**src/rtl/camera_pkg.sv**
```systemverilog
// camera_pkg
//   Shared constants for the camera capture/dump path.
//   - Dump framer FSM state encodings (ST_*)
//   - Byte handshake state encodings (HS_*)
//   - Frame geometry: header length, bytes per SRAM word, SRAM address width
//   - word_byte(): selects one byte of a 32-bit SRAM word, byte 0 = bits [7:0]
package camera_pkg;

  localparam int SRAM_AW        = 18;
  localparam int HDR_LEN        = 5;
  localparam int BYTES_PER_WORD = 4;

  localparam logic [2:0] ST_IDLE    = 3'd0;
  localparam logic [2:0] ST_HDR     = 3'd1;
  localparam logic [2:0] ST_RD_ADDR = 3'd2;
  localparam logic [2:0] ST_RD_WAIT = 3'd3;
  localparam logic [2:0] ST_BYTE    = 3'd4;
  localparam logic [2:0] ST_CSUM    = 3'd5;
  localparam logic [2:0] ST_DONE    = 3'd6;

  localparam logic [1:0] HS_SEND    = 2'd0;
  localparam logic [1:0] HS_WAIT_HI = 2'd1;
  localparam logic [1:0] HS_WAIT_LO = 2'd2;

  function automatic logic [7:0] word_byte(input logic [31:0] w, input logic [1:0] i);
    return w[{i, 3'b000} +: 8];
  endfunction

endpackage

```
**src/rtl/tx_byte_hs.sv**
```systemverilog
// tx_byte_hs
//   One-byte handshake towards the RS232C transmitter: SEND -> WAIT_HI -> WAIT_LO.
//   Ports:
//     clk, reset_n      : clock, asynchronous active-low reset
//     send              : level request; a byte is launched only while idle in SEND
//     data              : byte to launch, latched together with the start pulse
//     rs_tx_status      : transmitter busy flag
//     rs_tx_start       : registered one-cycle start pulse
//     rs_tx_data        : registered byte, held until the next launch
//     sent              : one-cycle strobe in the cycle WAIT_LO sees status low
module tx_byte_hs
  import camera_pkg::*;
(
  input  logic       clk,
  input  logic       reset_n,
  input  logic       send,
  input  logic [7:0] data,
  input  logic       rs_tx_status,
  output logic       rs_tx_start,
  output logic [7:0] rs_tx_data,
  output logic       sent
);

  logic [1:0] hs;

  // Completion is combinational so the parent can advance in the same edge
  // that returns this block to SEND.
  assign sent = (hs == HS_WAIT_LO) && !rs_tx_status;

  // A start pulse is only issued from SEND with the transmitter idle; the
  // following WAIT states guarantee the pulse is never two cycles long.
  always_ff @(posedge clk or negedge reset_n) begin
    if (!reset_n) begin
      hs          <= HS_SEND;
      rs_tx_start <= 1'b0;
      rs_tx_data  <= 8'h00;
    end else begin
      rs_tx_start <= 1'b0;
      case (hs)
        HS_SEND: begin
          if (send && !rs_tx_status) begin
            rs_tx_start <= 1'b1;
            rs_tx_data  <= data;
            hs          <= HS_WAIT_HI;
          end
        end
        HS_WAIT_HI: if (rs_tx_status) hs <= HS_WAIT_LO;
        HS_WAIT_LO: if (!rs_tx_status) hs <= HS_SEND;
        default:    hs <= HS_SEND;
      endcase
    end
  end

endmodule

```
**src/rtl/dump_framer.sv**
```systemverilog
// dump_framer
//   Reads SRAM words 0..last_addr and streams them byte-by-byte to the RS232C
//   transmitter, preceded by a sync/length header and optionally followed by
//   a checksum byte (~sum of payload bytes).
//   Build option: define DUMP_FRAMER_CHECKSUM_EN to include the checksum trailer.
//   Ports:
//     clk, reset_n           : clock, asynchronous active-low reset
//     dump_kick / dump_done  : start pulse in, completion pulse out
//     last_addr              : last word address, captured at kick
//     s1_OE, s1_Addr, s1_RD  : SRAM read port (OE active-low)
//     rs_tx_start/data/status: transmitter handshake
//     rest                   : remaining words [17:2] for the 7-seg display
//     busy                   : frame in progress
module dump_framer
  import camera_pkg::*;
#(
  parameter logic [7:0] SYNC0   = 8'hA5,
  parameter logic [7:0] SYNC1   = 8'h5A,
  parameter int         RD_WAIT = 2
)
(
  input  logic               clk,
  input  logic               reset_n,
  input  logic               dump_kick,
  output logic               dump_done,
  input  logic [SRAM_AW-1:0] last_addr,
  output logic               s1_OE,
  output logic [SRAM_AW-1:0] s1_Addr,
  input  logic [31:0]        s1_RD,
  output logic               rs_tx_start,
  output logic [7:0]         rs_tx_data,
  input  logic               rs_tx_status,
  output logic [15:0]        rest,
  output logic               busy
);

  logic [2:0]         state, state_d;
  logic [2:0]         idx, idx_d;
  logic [2:0]         wcnt, wcnt_d;
  logic [SRAM_AW-1:0] len_q, len_d;
  logic [SRAM_AW-1:0] addr, addr_d;
  logic [31:0]        word_q, word_d;
  logic               send, sent;
  logic [7:0]         byte_c;
`ifdef DUMP_FRAMER_CHECKSUM_EN
  logic [7:0]         sum, sum_d;
`endif

  tx_byte_hs u_hs (
    .clk          (clk),
    .reset_n      (reset_n),
    .send         (send),
    .data         (byte_c),
    .rs_tx_status (rs_tx_status),
    .rs_tx_start  (rs_tx_start),
    .rs_tx_data   (rs_tx_data),
    .sent         (sent)
  );

  // Next-state logic. The first header byte is requested already in the kick
  // cycle so its start pulse lands in the first busy cycle.
  always_comb begin
    state_d = state;
    idx_d   = idx;
    wcnt_d  = wcnt;
    len_d   = len_q;
    addr_d  = addr;
    word_d  = word_q;
    send    = 1'b0;
    byte_c  = SYNC0;
`ifdef DUMP_FRAMER_CHECKSUM_EN
    sum_d   = sum;
`endif
    case (state)
      ST_IDLE: begin
        if (dump_kick) begin
          send    = 1'b1;
          len_d   = last_addr;
          addr_d  = '0;
          idx_d   = 3'd0;
          state_d = ST_HDR;
`ifdef DUMP_FRAMER_CHECKSUM_EN
          sum_d   = 8'h00;
`endif
        end
      end
      ST_HDR: begin
        send = 1'b1;
        case (idx)
          3'd0:    byte_c = SYNC0;
          3'd1:    byte_c = SYNC1;
          3'd2:    byte_c = {6'b0, len_q[17:16]};
          3'd3:    byte_c = len_q[15:8];
          default: byte_c = len_q[7:0];
        endcase
        if (sent) begin
          if (idx == 3'(HDR_LEN - 1)) begin
            idx_d   = 3'd0;
            state_d = ST_RD_ADDR;
          end else begin
            idx_d = idx + 3'd1;
          end
        end
      end
      ST_RD_ADDR: begin
        wcnt_d  = 3'd0;
        state_d = ST_RD_WAIT;
      end
      ST_RD_WAIT: begin
        if (wcnt == 3'(RD_WAIT - 1)) begin
          word_d  = s1_RD;
          idx_d   = 3'd0;
          state_d = ST_BYTE;
        end else begin
          wcnt_d = wcnt + 3'd1;
        end
      end
      ST_BYTE: begin
        send   = 1'b1;
        byte_c = word_byte(word_q, idx[1:0]);
        if (sent) begin
`ifdef DUMP_FRAMER_CHECKSUM_EN
          sum_d = sum + byte_c;
`endif
          if (idx == 3'(BYTES_PER_WORD - 1)) begin
            // Compare before incrementing so last_addr = 3FFFF ends cleanly.
            if (addr == len_q) begin
`ifdef DUMP_FRAMER_CHECKSUM_EN
              state_d = ST_CSUM;
`else
              state_d = ST_DONE;
`endif
            end else begin
              addr_d  = addr + 1'b1;
              state_d = ST_RD_ADDR;
            end
          end else begin
            idx_d = idx + 3'd1;
          end
        end
      end
`ifdef DUMP_FRAMER_CHECKSUM_EN
      ST_CSUM: begin
        send   = 1'b1;
        byte_c = ~sum;
        if (sent) state_d = ST_DONE;
      end
`endif
      ST_DONE: state_d = ST_IDLE;
      default: state_d = ST_IDLE;
    endcase
  end

  // State and output registers. Outputs are derived from next-state values so
  // they change together with the state they describe.
  always_ff @(posedge clk or negedge reset_n) begin
    if (!reset_n) begin
      state     <= ST_IDLE;
      idx       <= 3'd0;
      wcnt      <= 3'd0;
      len_q     <= '0;
      addr      <= '0;
      word_q    <= 32'h0;
      dump_done <= 1'b0;
      busy      <= 1'b0;
      s1_OE     <= 1'b1;
      s1_Addr   <= '0;
      rest      <= 16'h0;
`ifdef DUMP_FRAMER_CHECKSUM_EN
      sum       <= 8'h00;
`endif
    end else begin
      state     <= state_d;
      idx       <= idx_d;
      wcnt      <= wcnt_d;
      len_q     <= len_d;
      addr      <= addr_d;
      word_q    <= word_d;
      dump_done <= (state_d == ST_DONE);
      busy      <= (state_d != ST_IDLE);
      s1_OE     <= !((state_d == ST_RD_ADDR) || (state_d == ST_RD_WAIT));
      if (state_d == ST_RD_ADDR) s1_Addr <= addr_d;
      rest      <= (state_d == ST_IDLE) ? 16'h0 : 16'((len_d - addr_d) >> 2);
`ifdef DUMP_FRAMER_CHECKSUM_EN
      sum       <= sum_d;
`endif
    end
  end

endmodule

```
**config.mk**
```make
export PLATFORM = ihp-sg13g2
export DESIGN_NAME = dump_framer
export DESIGN_NICKNAME = d
export VERILOG_FILES = /design/src/rtl/camera_pkg.sv /design/src/rtl/tx_byte_hs.sv /design/src/rtl/dump_framer.sv
export SDC_FILE = /design/constraint.sdc
export NUM_CORES = 1
export LEC_CHECK = 0
export BUFFER_PORTS_ARGS = -buffer_cell sg13g2_buf_2
export CAP_MARGIN = 15
export CORE_ASPECT_RATIO = 0.7
export CORE_MARGIN = 20
export CORE_UTILIZATION = 45
export CTS_BUF_LIST = sg13g2_buf_4 sg13g2_buf_8 sg13g2_buf_16
export DETAILED_ROUTE_END_ITERATION = 8
export GPL_TIMING_DRIVEN = 0
export MAX_ROUTING_LAYER = Metal4
export PLACE_DENSITY = 0.75
export SETUP_SLACK_MARGIN = 0.02
export SLEW_MARGIN = 30
export SYNTH_ARGS = -nofsm -noshare
export SYNTH_HDL_FRONTEND = slang
export SYNTH_SLANG_ARGS = --single-unit
export TNS_END_PERCENT = 1
```
**constraint.sdc**
```tcl
create_clock -name clk -period 8.6 [get_ports clk]
set_clock_uncertainty 0.2 [all_clocks]
set_input_delay 0.43 -clock clk [delete_from_list [all_inputs] [get_ports clk]]
set_output_delay 0.43 -clock clk [all_outputs]
set_load 0.01 [all_outputs]
```
==> impl_metrics.toml, run 1 <==
[power_and_ir_drop]
p_sw_share_pct = 25.8
p_leak_nw = 850
total_power_mw = 2.61
combPwrFrac_pct = 26.3
p_int_mw = 1.94
pwr-share-seq_pct = 44.0
power_density_nw_per_um2 = 173
irDropWorstVdd_mv = 7.59
switchingPower_mw = 0.674
power_frac_clock_pct = 29.7

[grt]
antenna_found_initial = 0
grt_pass1_wl_um = 42400
groute.usage.overall_pct = 12.3
grt_max_degree = 17
overflow = 0
grt_pass1_vias = 6061

[yosys]
synth-seq-cells = 125
syn-cell-area_um2 = 12400
syn-num-nets = 768
synth.distinct_cells = 38
synthTopCellsByArea = "dfrbpq_1, mux2_1, o21ai_1"
yosysWarnings = 1
synth_ff_type = "dfrbpq_1"
synthCells = 714
ys_seq_area_share_pct = 49.4
yosysTopAreaCell = "dfrbpq_1"
synth_top_area_share_pct = 49.4
syn_area_per_cell_um2 = 17.4

[route]
drtIter0Drc = 334
wl_metal2_um = 14000
drc = 0
wl_metal3_um = 13700
detail-route-antenna-nets = 0
dr.pass1.iters = 5
routed-wl-metal4_um = 635
vias = 5694
totalWireLength_um = 28300
routedWlPerCell_um = 31.1
viasPerCell = 6.26

[min_path]
worstHoldPathCells = 2
min_from = "rs_tx_status"
min_path_type = "input pin to flop"
holdPathEnd = "u_hs.hs[1]$_DFFE_PN0P_"

[timing]
setup_tns_ns = 0
fin_crit_ns = 3.80
max_freq_mhz = 263
drv_fanout = 1
worstMarginPinSlew_ns = 0.335
rsz0062_at_grt = "no"
period_share_pct = 44.2
slew_headroom_pct = 86.6
setup-violations-final = 0
drv_slew = 0
hold_violations = 0

[critical_path]
crit_chain = "buf_16 -> buf_1 -> nand3b_1 -> nor3_2 -> nand3_1 -> a21o_1 -> buf_4 -> or2_1 -> a22oi_1 -> buf_4 -> a21oi_2 -> o21ai_1 -> nand3_1 -> a221oi_1 -> o21ai_1 -> buf_4 -> nand3_1 -> and4_1 -> a21o_2 -> a22oi_1 -> or4_1"
startpoint_type = "flop"
rr_worst_depth = 21
crit_type = "flop to flop"
r2r_end = "rest[15]$_DFF_PN0_"
worstReg2RegStart = "idx[0]$_DFFE_PN0P_"
worstPathArrival_ns = 3.85
crit_fanout = 8
regToRegSetupSlack_ns = 4.80
startpoint = "idx[0]$_DFFE_PN0P_"
cpPeakStageDelay_ns = 0.34
cpMaxStageDelayCell = "a221oi_1"
required_ns = 8.64
critical_path.endpoint_type = "flop"

[status]
outcome = "finished with violations"
violations = "fanout limit"

[floorplanning]
die_w_um = 238
fp.coreArea_um2 = 26900
rows = 36
dieArea_um2 = 42600
start_util_pct = 46.1
io_pins = 100
die_h_um = 179
tap_cells = 0

[clocking]
cts.clk_slew.worst_paths_ns = 0.02
root_buffer = "buf_8"
clockBufferDepth = 3
hold_buffers = 0
cts_setup_buffers = 0
cts_buffers = 49
cts_resized = 0
clk_latency_ns = 0.37
tritoncts = "built"
cts.sink_count = 125
cts_max_level = 5

[layout]
syn2layout_area_growth_pct = 22.1
nets = 963
diodes = 0
fin_cells = 910
postLayoutCellArea_um2 = 15100
drive_gt1_share_pct = 19.8

[placed_design]
io_buffers = 99
gp_congestion = 0.633
dp.cells = 858
placed_area_um2 = 13600
hpwlAfterDp_um = 22000

[job]
drv_cap = 0
[final cells by class]
| class | instances | area [um^2] |
|---|---|---|
| plain buffers | 55 | 517 |
| clock buffers | 49 | 1500 |
| clock inverters | 3 | 16.3 |
| fillers | 1425 | 11800 |
| inverters | 40 | 218 |
| multi-input cells | 494 | 5540 |
| flip-flops and latches | 125 | 6120 |
| repair buffers | 144 | 1220 |
[cells in the final DEF (no fill, tap or decap), types with 9 or more instances in the layout]
cell | Yosys | layout
buf_1 | 38 | 83
and2_1 | 19 | 19
nand2_1 | 70 | 70
o21ai_1 | 72 | 72
mux2_1 | 58 | 58
buf_16 | 1 | 17
nand4_1 | 15 | 15
nor2_1 | 46 | 46
buf_2 | 10 | 109
buf_8 | 2 | 35
a21oi_1 | 40 | 40
a22oi_1 | 17 | 17
dfrbpq_1 | 125 | 125
xnor2_1 | 37 | 37
or2_1 | 11 | 11
nor3_1 | 11 | 11
nor2b_1 | 9 | 9
nand3_1 | 18 | 18
inv_1 | 40 | 43
[stage by stage]
step	setup WS, ns	util [%]	hold slack (ns)
2_1_floorplan	5.60	-	0.0825
3_3_place_gp	5.08	49.4	0.0714
3_5_place_dp	4.86	50.6	0.0748
4_1_cts	4.84	56.3	0.0196
5_1_grt	4.51	56.3	0.00815
6_report	4.80	56.3	0.0293
[synthesized netlist by cell type (4+ instances only)]
| library cell | n |
|---|---|
| buf_2 | 10 |
| or2_1 | 11 |
| inv_1 | 40 |
| nor2b_1 | 9 |
| mux4_1 | 8 |
| and2_1 | 19 |
| buf_4 | 4 |
| and3_1 | 5 |
| xor2_1 | 7 |
| nor4_1 | 6 |
| o21ai_1 | 72 |
| buf_1 | 38 |
| nand3_1 | 18 |
| nor3_1 | 11 |
| nor2_1 | 46 |
| nand2b_1 | 8 |
| a21o_1 | 8 |
| a221oi_1 | 4 |
| nand4_1 | 15 |
| a22oi_1 | 17 |
| xnor2_1 | 37 |
| nand3b_1 | 4 |
| a21oi_1 | 40 |
| dfrbpq_1 | 125 |
| nand2_1 | 70 |
| mux2_1 | 58 |
[cells by family (layout without fill, tap and decap cells)]
logic type / after synthesis / in the layout / share of synthesized area (%)
xor gates and xnor gates: 44 / 44 / 5.15
buffers and inverters: 95 / 291 / 5.93
muxes: 66 / 66 / 11.0
and+or+nand+nor: 239 / 239 / 17.1
DFF: 125 / 125 / 49.4
AOI/OAI and AO/OA: 145 / 145 / 11.4
[critical path: cells and delay by family (launching register included)]
| family | cells | cell delay [ns] |
|---|---|---|
| buffers and inverters | 5 | 0.70 |
| AO/OA/AOI/OAI | 8 | 1.23 |
| flip-flops | 1 | 0.21 |
| AND/OR/NAND/NOR | 8 | 1.32 |
[worst max-delay path by stage]
| stage | to | cells after the start |
|---|---|---|
| 2_1_floorplan | rest[15]$_DFF_PN0_ | 19 |
| 3_3_place_gp | rest[15]$_DFF_PN0_ | 20 |
| 3_5_place_dp | rest[15]$_DFF_PN0_ | 21 |
| 4_1_cts | rest[15]$_DFF_PN0_ | 21 |
| 5_1_grt | rest[15]$_DFF_PN0_ | 21 |
| 6_report | rest[15]$_DFF_PN0_ | 21 |
[power by group through the flow]
stage | clock, mW | combinational (mW) | sequential [mW]
floorplan | 0 | 0.472 | 1.13
global placement | 0 | 0.642 | 1.15
detailed placement | 0 | 0.680 | 1.15
CTS | 0.776 | 0.686 | 1.15
global route | 0.805 | 0.753 | 1.16
finish | 0.776 | 0.689 | 1.15
[registers in the layout, summed over array words and instances, names as in the netlist]
register,flops
word_q,32
len_q,18
s1_OE,1
state,3
u_hs.rs_tx_start,1
addr,18
u_hs.hs,2
busy,1
wcnt,3
rest,16
u_hs.rs_tx_data,8
dump_done,1
idx,3
s1_Addr,18
[routing by layer]
| layer | part of all wire, % | vias up | global-route usage (%) |
|---|---|---|---|
| Metal5 | 0 | - | - |
| Metal4 | 2.2 | 0 | 0.116 |
| Metal3 | 48 | 113 | 15.6 |
| Metal2 | 49 | 2634 | 20.0 |
| Metal1 | - | 2947 | - |
No activity file was read; power rests on OpenSTA's default activity.
==> run 2: changes to the inputs <==
==> constraint.sdc (replaced) <==
create_clock -name clk -period 4 [get_ports clk]
set_clock_uncertainty 0.2 [all_clocks]
set_input_delay 0.2 -clock clk [delete_from_list [all_inputs] [get_ports clk]]
set_output_delay 0.2 -clock clk [all_outputs]
set_load 0.01 [all_outputs]
==> run 2 against run 1 <==
Net effect: global-route usage grew 0.43 points; die area is the same; final area is 5.8% higher; sequential cell count is the same; fmax up 2.6%; hold slack improved by 0.048 ns; power rose by 120%; non-clock buffer count grew 54; the flow still finishes with violations (fanout limit); wire length is 3.6% higher; critical endpoint unchanged; count of clock-buffer cells in the layout unchanged; critical path depth rose by 1.
==> impl_metrics.toml, run 2 (synthesis results as in run 1) <==
[grt]
antenna_found_initial = 0
grt_max_degree = 17
grt_pass1_wl_um = 44200
grt_pass1_vias = 6284
groute.usage.overall_pct = 12.7
overflow = 0

[timing]
drv_fanout = 1
max_freq_mhz = 270
drv_slew = 0
worstMarginPinSlew_ns = 0.321
rsz0062_at_grt = "no"
slew_headroom_pct = 87.2
fin_crit_ns = 3.71
period_share_pct = 92.7
setup-violations-final = 0
setup_tns_ns = 0
hold_violations = 0

[floorplanning]
die_h_um = 179
tap_cells = 0
start_util_pct = 46.1
die_w_um = 238
fp.coreArea_um2 = 26900
dieArea_um2 = 42600
rows = 36
io_pins = 100

[min_path]
worstHoldPathCells = 2
min_path_type = "flop to flop"

[power_and_ir_drop]
p_leak_nw = 817
pwr-share-seq_pct = 43.7
combPwrFrac_pct = 26.8
irDropWorstVdd_mv = 9.27
switchingPower_mw = 1.47
p_sw_share_pct = 25.9
total_power_mw = 5.67
power_density_nw_per_um2 = 354
power_frac_clock_pct = 29.5
p_int_mw = 4.20

[critical_path]
worstPathArrival_ns = 3.75
critical_path.endpoint_type = "flop"
crit_fanout = 8
rr_worst_depth = 22
startpoint_type = "flop"
crit_type = "flop to flop"
required_ns = 4.04

[clocking]
root_buffer = "buf_8"
cts.clk_slew.worst_paths_ns = 0.02
tritoncts = "built"
cts.sink_count = 125
cts_max_level = 5
clockBufferDepth = 3
clk_latency_ns = 0.37
cts_buffers = 49
cts_resized = 0

[route]
routedWlPerCell_um = 30.5
drtIter0Drc = 351
vias = 5973
wl_metal2_um = 14700
drc = 0
wl_metal3_um = 13900
viasPerCell = 6.20
detail-route-antenna-nets = 0
totalWireLength_um = 29400
dr.pass1.iters = 4
routed-wl-metal4_um = 752

[layout]
drive_gt1_share_pct = 18.8
n_fill_cell = 1355
layout_common_cells = "dfrbpq_1, buf_2, buf_1"
syn2layout_area_growth_pct = 29.2
final_core_util_pct = 59.5
largest_register_ff_count = 32
nets = 1017
final_common_cell = "dfrbpq_1"
seqCellArea_um2 = 6120
diodes = 0
largest-register = "word_q"
multi_input_comb_area_um2 = 5540
postLayoutCellArea_um2 = 16000

[status]
outcome = "finished with violations"
violations = "fanout limit"

[placed_design]
hpwlAfterDp_um = 22000
gp_congestion = 0.633
placed_area_um2 = 13600
io_buffers = 99

[job]
drv_cap = 0
-- run 2: cell types whose count changed in the layout (fill, tap and decap cells not counted), sizes merged --
cell / before / now
dlygate4sd3: 0 / 53
buf: 248 / 249
-- run 2: path summary, 6_finish.rpt --
kind,slack (ns),startpoint,endpoint
setup reg to reg,0.29,idx[0]$_DFFE_PN0P_,rest[15]$_DFF_PN0_
hold / removal,0.08,s1_Addr[15]$_DFFE_PN0P_,s1_Addr[15]$_DFFE_PN0P_
setup / recovery,0.29,idx[0]$_DFFE_PN0P_,rest[15]$_DFF_PN0_
hold reg to reg,0.08,s1_Addr[15]$_DFFE_PN0P_,s1_Addr[15]$_DFFE_PN0P_
max in group asynchronous,2.37,reset_n,word_q[21]$_DFFE_PN0P_
min in group asynchronous,0.34,reset_n,addr[2]$_DFF_PN0_
-- run 2: critical path: stages (launching register included) --
cell	delay, ns
dfrbpq_1	0.21
buf_16	0.09
buf_1	0.26
nand3b_1	0.26
nor3_2	0.14
nand3_1	0.14
a21o_1	0.13
buf_4	0.09
or2_1	0.12
a22oi_1	0.10
buf_4	0.14
a21oi_2	0.03
o21ai_1	0.28
nand3_1	0.21
a221oi_1	0.20
buf_2	0.14
o21ai_1	0.09
buf_4	0.10
a22oi_1	0.11
or4_2	0.15
a21o_2	0.13
a22oi_1	0.07
or4_1	0.21
-- run 2: final cells by class --
cell class              count  area share [%]
plain buffers              55            3.23
inverters                  40            1.36
multi-input cells         494            34.6
repair buffers            198            13.1
flip-flops and latches    125            38.2
clock inverters             3           0.102
clock buffers              49            9.39
-- run 2: timing repair --
action	in CTS	in global routing
endpoints found under the setup margin	0	1
setup buffers	0	1
hold buffers	53	0
hold endpoints to repair	54	0
-- run 2: power by group through the flow --
stage	Combinational (mW)	Sequential, mW	Clock (mW)
floorplan	1.02	2.44	0
global placement	1.38	2.47	0
detailed placement	1.46	2.48	0
CTS	1.51	2.47	1.67
global route	1.66	2.50	1.73
finish	1.52	2.48	1.67
-- run 2: layer usage --
layer	GRT usage [%]	share of wire, %	vias up
Metal5	-	0	-
Metal4	0.222	2.6	0
Metal3	15.8	47	133
Metal2	21.0	50	2787
Metal1	-	-	3053
-- run 2: through the flow --
stage	worst slack (ns)	hold WS [ns]	cells
floorplan	1.12	0.0825	714
global placement	0.640	0.0714	813
detailed placement	0.255	0.0748	858
CTS	0.241	0.0811	963
global route	0.0247	0.0905	964
finish	0.292	0.0775	964
==> run 3: changes to the inputs <==
--- a/config.mk
+++ b/config.mk
@@ -7,14 +7,16 @@
 export LEC_CHECK = 0
 export BUFFER_PORTS_ARGS = -buffer_cell sg13g2_buf_2
 export CAP_MARGIN = 15
+export CELL_PAD_IN_SITES_DETAIL_PLACEMENT = 1
+export CELL_PAD_IN_SITES_GLOBAL_PLACEMENT = 2
 export CORE_ASPECT_RATIO = 0.7
 export CORE_MARGIN = 20
-export CORE_UTILIZATION = 45
+export CORE_UTILIZATION = 39
 export CTS_BUF_LIST = sg13g2_buf_4 sg13g2_buf_8 sg13g2_buf_16
 export DETAILED_ROUTE_END_ITERATION = 8
 export GPL_TIMING_DRIVEN = 0
 export MAX_ROUTING_LAYER = Metal4
-export PLACE_DENSITY = 0.75
+export PLACE_DENSITY = 0.9
 export SETUP_SLACK_MARGIN = 0.02
 export SLEW_MARGIN = 30
 export SYNTH_ARGS = -nofsm -noshare
==> run 3 against run 2 <==
Net effect: the flow still finishes with violations (fanout limit); wire length increased by 17%; register-to-register slack got worse by 0.05 ns; combinational power increased by 5%; cell count increased by 0.62%; sequential share of layout area decreased by 0.082 points; sequential power about the same; non-clock buffer count increased by 5; die area increased by 12%; largest cell class unchanged; fmax decreased by 1.4%.
==> impl_metrics.toml, run 3 (synthesis results as in run 1) <==
[critical_path]
worstPathArrival_ns = 3.81
required_ns = 4.05
r2r_end = "rest[15]$_DFF_PN0_"
critical_path.endpoint = "rest[15]$_DFF_PN0_"
startpoint = "idx[0]$_DFFE_PN0P_"
crit_fanout = 8
critical_path.endpoint_type = "flop"
regToRegSetupSlack_ns = 0.24
path_depth = 20
crit_buf_inv = 4
crit_chain = "buf_16 -> buf_1 -> nand3b_1 -> nor3_2 -> nand3_1 -> a21o_1 -> buf_4 -> o21ai_1 -> nand3_1 -> a21oi_2 -> o21ai_1 -> o21ai_1 -> nand4_1 -> o21ai_1 -> buf_4 -> a22oi_1 -> or4_2 -> a21oi_1 -> nor4_1 -> or4_1"
rr_worst_depth = 20
cpPeakStageDelay_ns = 0.27
critPathMostFrequentCell = "o21ai_1"
startpoint_type = "flop"
worstReg2RegStart = "idx[0]$_DFFE_PN0P_"
crit_type = "flop to flop"
cpMaxStageDelayCell = "buf_1"
crit_family = "simple AND/OR/NAND/NOR gates"

[route]
viasPerCell = 6.39
drc = 0
totalWireLength_um = 34500
dr.pass1.iters = 4
detail-route-antenna-nets = 0
vias = 6199
drtIter0Drc = 286
routedWlPerCell_um = 35.6

[clocking]
clockBufferDepth = 3
cts_buffers = 49
cts_max_level = 5
cts.sink_count = 125
clk_latency_ns = 0.38
cts.clk_slew.worst_paths_ns = 0.03
tritoncts = "built"
root_buffer = "buf_8"
cts_resized = 0

[layout]
n_fill_cell = 1997
syn2layout_area_growth_pct = 29.5
largest_register_ff_count = 32
layout_common_cells = "dfrbpq_1, buf_2, buf_1"
largest-register = "word_q"
nets = 1022
final_core_util_pct = 52.5
drive_gt1_share_pct = 18.8
final_common_cell = "dfrbpq_1"

[timing]
setup_tns_ns = 0
slew_headroom_pct = 85.7
drv_slew = 0
worstMarginPinSlew_ns = 0.359
period_share_pct = 94.0
drv_fanout = 1
max_freq_mhz = 266
fin_crit_ns = 3.76
setup-violations-final = 0
rsz0062_at_grt = "no"
hold_violations = 0

[status]
violations = "fanout limit"
outcome = "finished with violations"

[grt]
antenna_found_initial = 0
overflow = 0
groute.usage.overall_pct = 13.2
grt_max_degree = 17
grt_pass1_wl_um = 51000
grt_pass1_vias = 6611

[power_and_ir_drop]
power_density_nw_per_um2 = 360
irDropWorstVdd_mv = 6.02
total_power_mw = 5.77
p_leak_nw = 938

[floorplanning]
start_util_pct = 40.6
dieArea_um2 = 47900
rows = 38
fp.coreArea_um2 = 30500
io_pins = 100
die_w_um = 253
tap_cells = 0
die_h_um = 189

[placed_design]
io_buffers = 99
hpwlAfterDp_um = 23600
gp_congestion = 0.628

[min_path]
min_path_type = "flop to flop"

[job]
drv_cap = 0
run 3: per-stage QoR:
step	worst slack (ns)	instance area (um^2)	hold slack [ns]	cells
after floorplan	1.12	12400	0.0825	714
after global placement	0.549	13300	0.0719	813
after detailed placement	0.149	13600	0.0774	859
after CTS	0.124	16000	0.0838	963
after global routing	0.0132	16000	0.104	969
final	0.241	16000	0.0846	970
run 3: worst register-to-register path, stage delays in order (launching register included):
cell	delay, ns
dfrbpq_1	0.22
buf_16	0.10
buf_1	0.27
nand3b_1	0.23
nor3_2	0.14
nand3_1	0.14
a21o_1	0.13
buf_4	0.10
o21ai_1	0.15
nand3_1	0.21
a21oi_2	0.17
o21ai_1	0.18
o21ai_1	0.14
nand4_1	0.17
o21ai_1	0.17
buf_4	0.15
a22oi_1	0.09
or4_2	0.27
a21oi_1	0.12
nor4_1	0.08
or4_1	0.21
run 3: layout make-up:
type	instances	area [um^2]	share of cell area, %
Multi-Input combinational cell	494	5540	34.5
Buffer	55	517	3.22
Timing Repair Buffer	203	2130	13.3
Clock buffer	49	1500	9.37
Clock inverter	3	16.3	0.102
Antenna cell	1	5.44	0.0339
Inverter	40	218	1.36
Sequential cell	125	6120	38.2
run 3: worst min-delay path by stage:
stage,cells past startpoint,from,endpoint
2_1_floorplan,2,wcnt[0]$_DFFE_PN0P_,wcnt[0]$_DFFE_PN0P_
3_3_place_gp,2,s1_Addr[14]$_DFFE_PN0P_,s1_Addr[14]$_DFFE_PN0P_
3_5_place_dp,2,u_hs.rs_tx_data[5]$_DFFE_PN0P_,u_hs.rs_tx_data[5]$_DFFE_PN0P_
4_1_cts,2,u_hs.rs_tx_data[3]$_DFFE_PN0P_,u_hs.rs_tx_data[3]$_DFFE_PN0P_
5_1_grt,2,u_hs.rs_tx_data[1]$_DFFE_PN0P_,u_hs.rs_tx_data[1]$_DFFE_PN0P_
6_report,2,u_hs.rs_tx_data[3]$_DFFE_PN0P_,u_hs.rs_tx_data[3]$_DFFE_PN0P_
run 3: timing repair:
item,in CTS,in global routing
endpoints found under the setup margin,0,6
endpoints found under the hold margin,53,0
hold buffers,52,0
setup buffers,0,6
run 3: routing by layer:
| metal | global-route usage (%) | vias up | wire length (um) |
|---|---|---|---|
| Metal2 | 22.4 | 2999 | 17900 |
| Metal1 | - | 3079 | - |
| Metal3 | 15.8 | 121 | 15500 |
| Metal4 | 0.529 | 0 | 1070 |
| Metal5 | - | - | 0 |
run 3: report_power, final:
part	switching [mW]	internal, mW
clock network	0.494	1.19
logic	0.867	0.732
registers	0.201	2.29
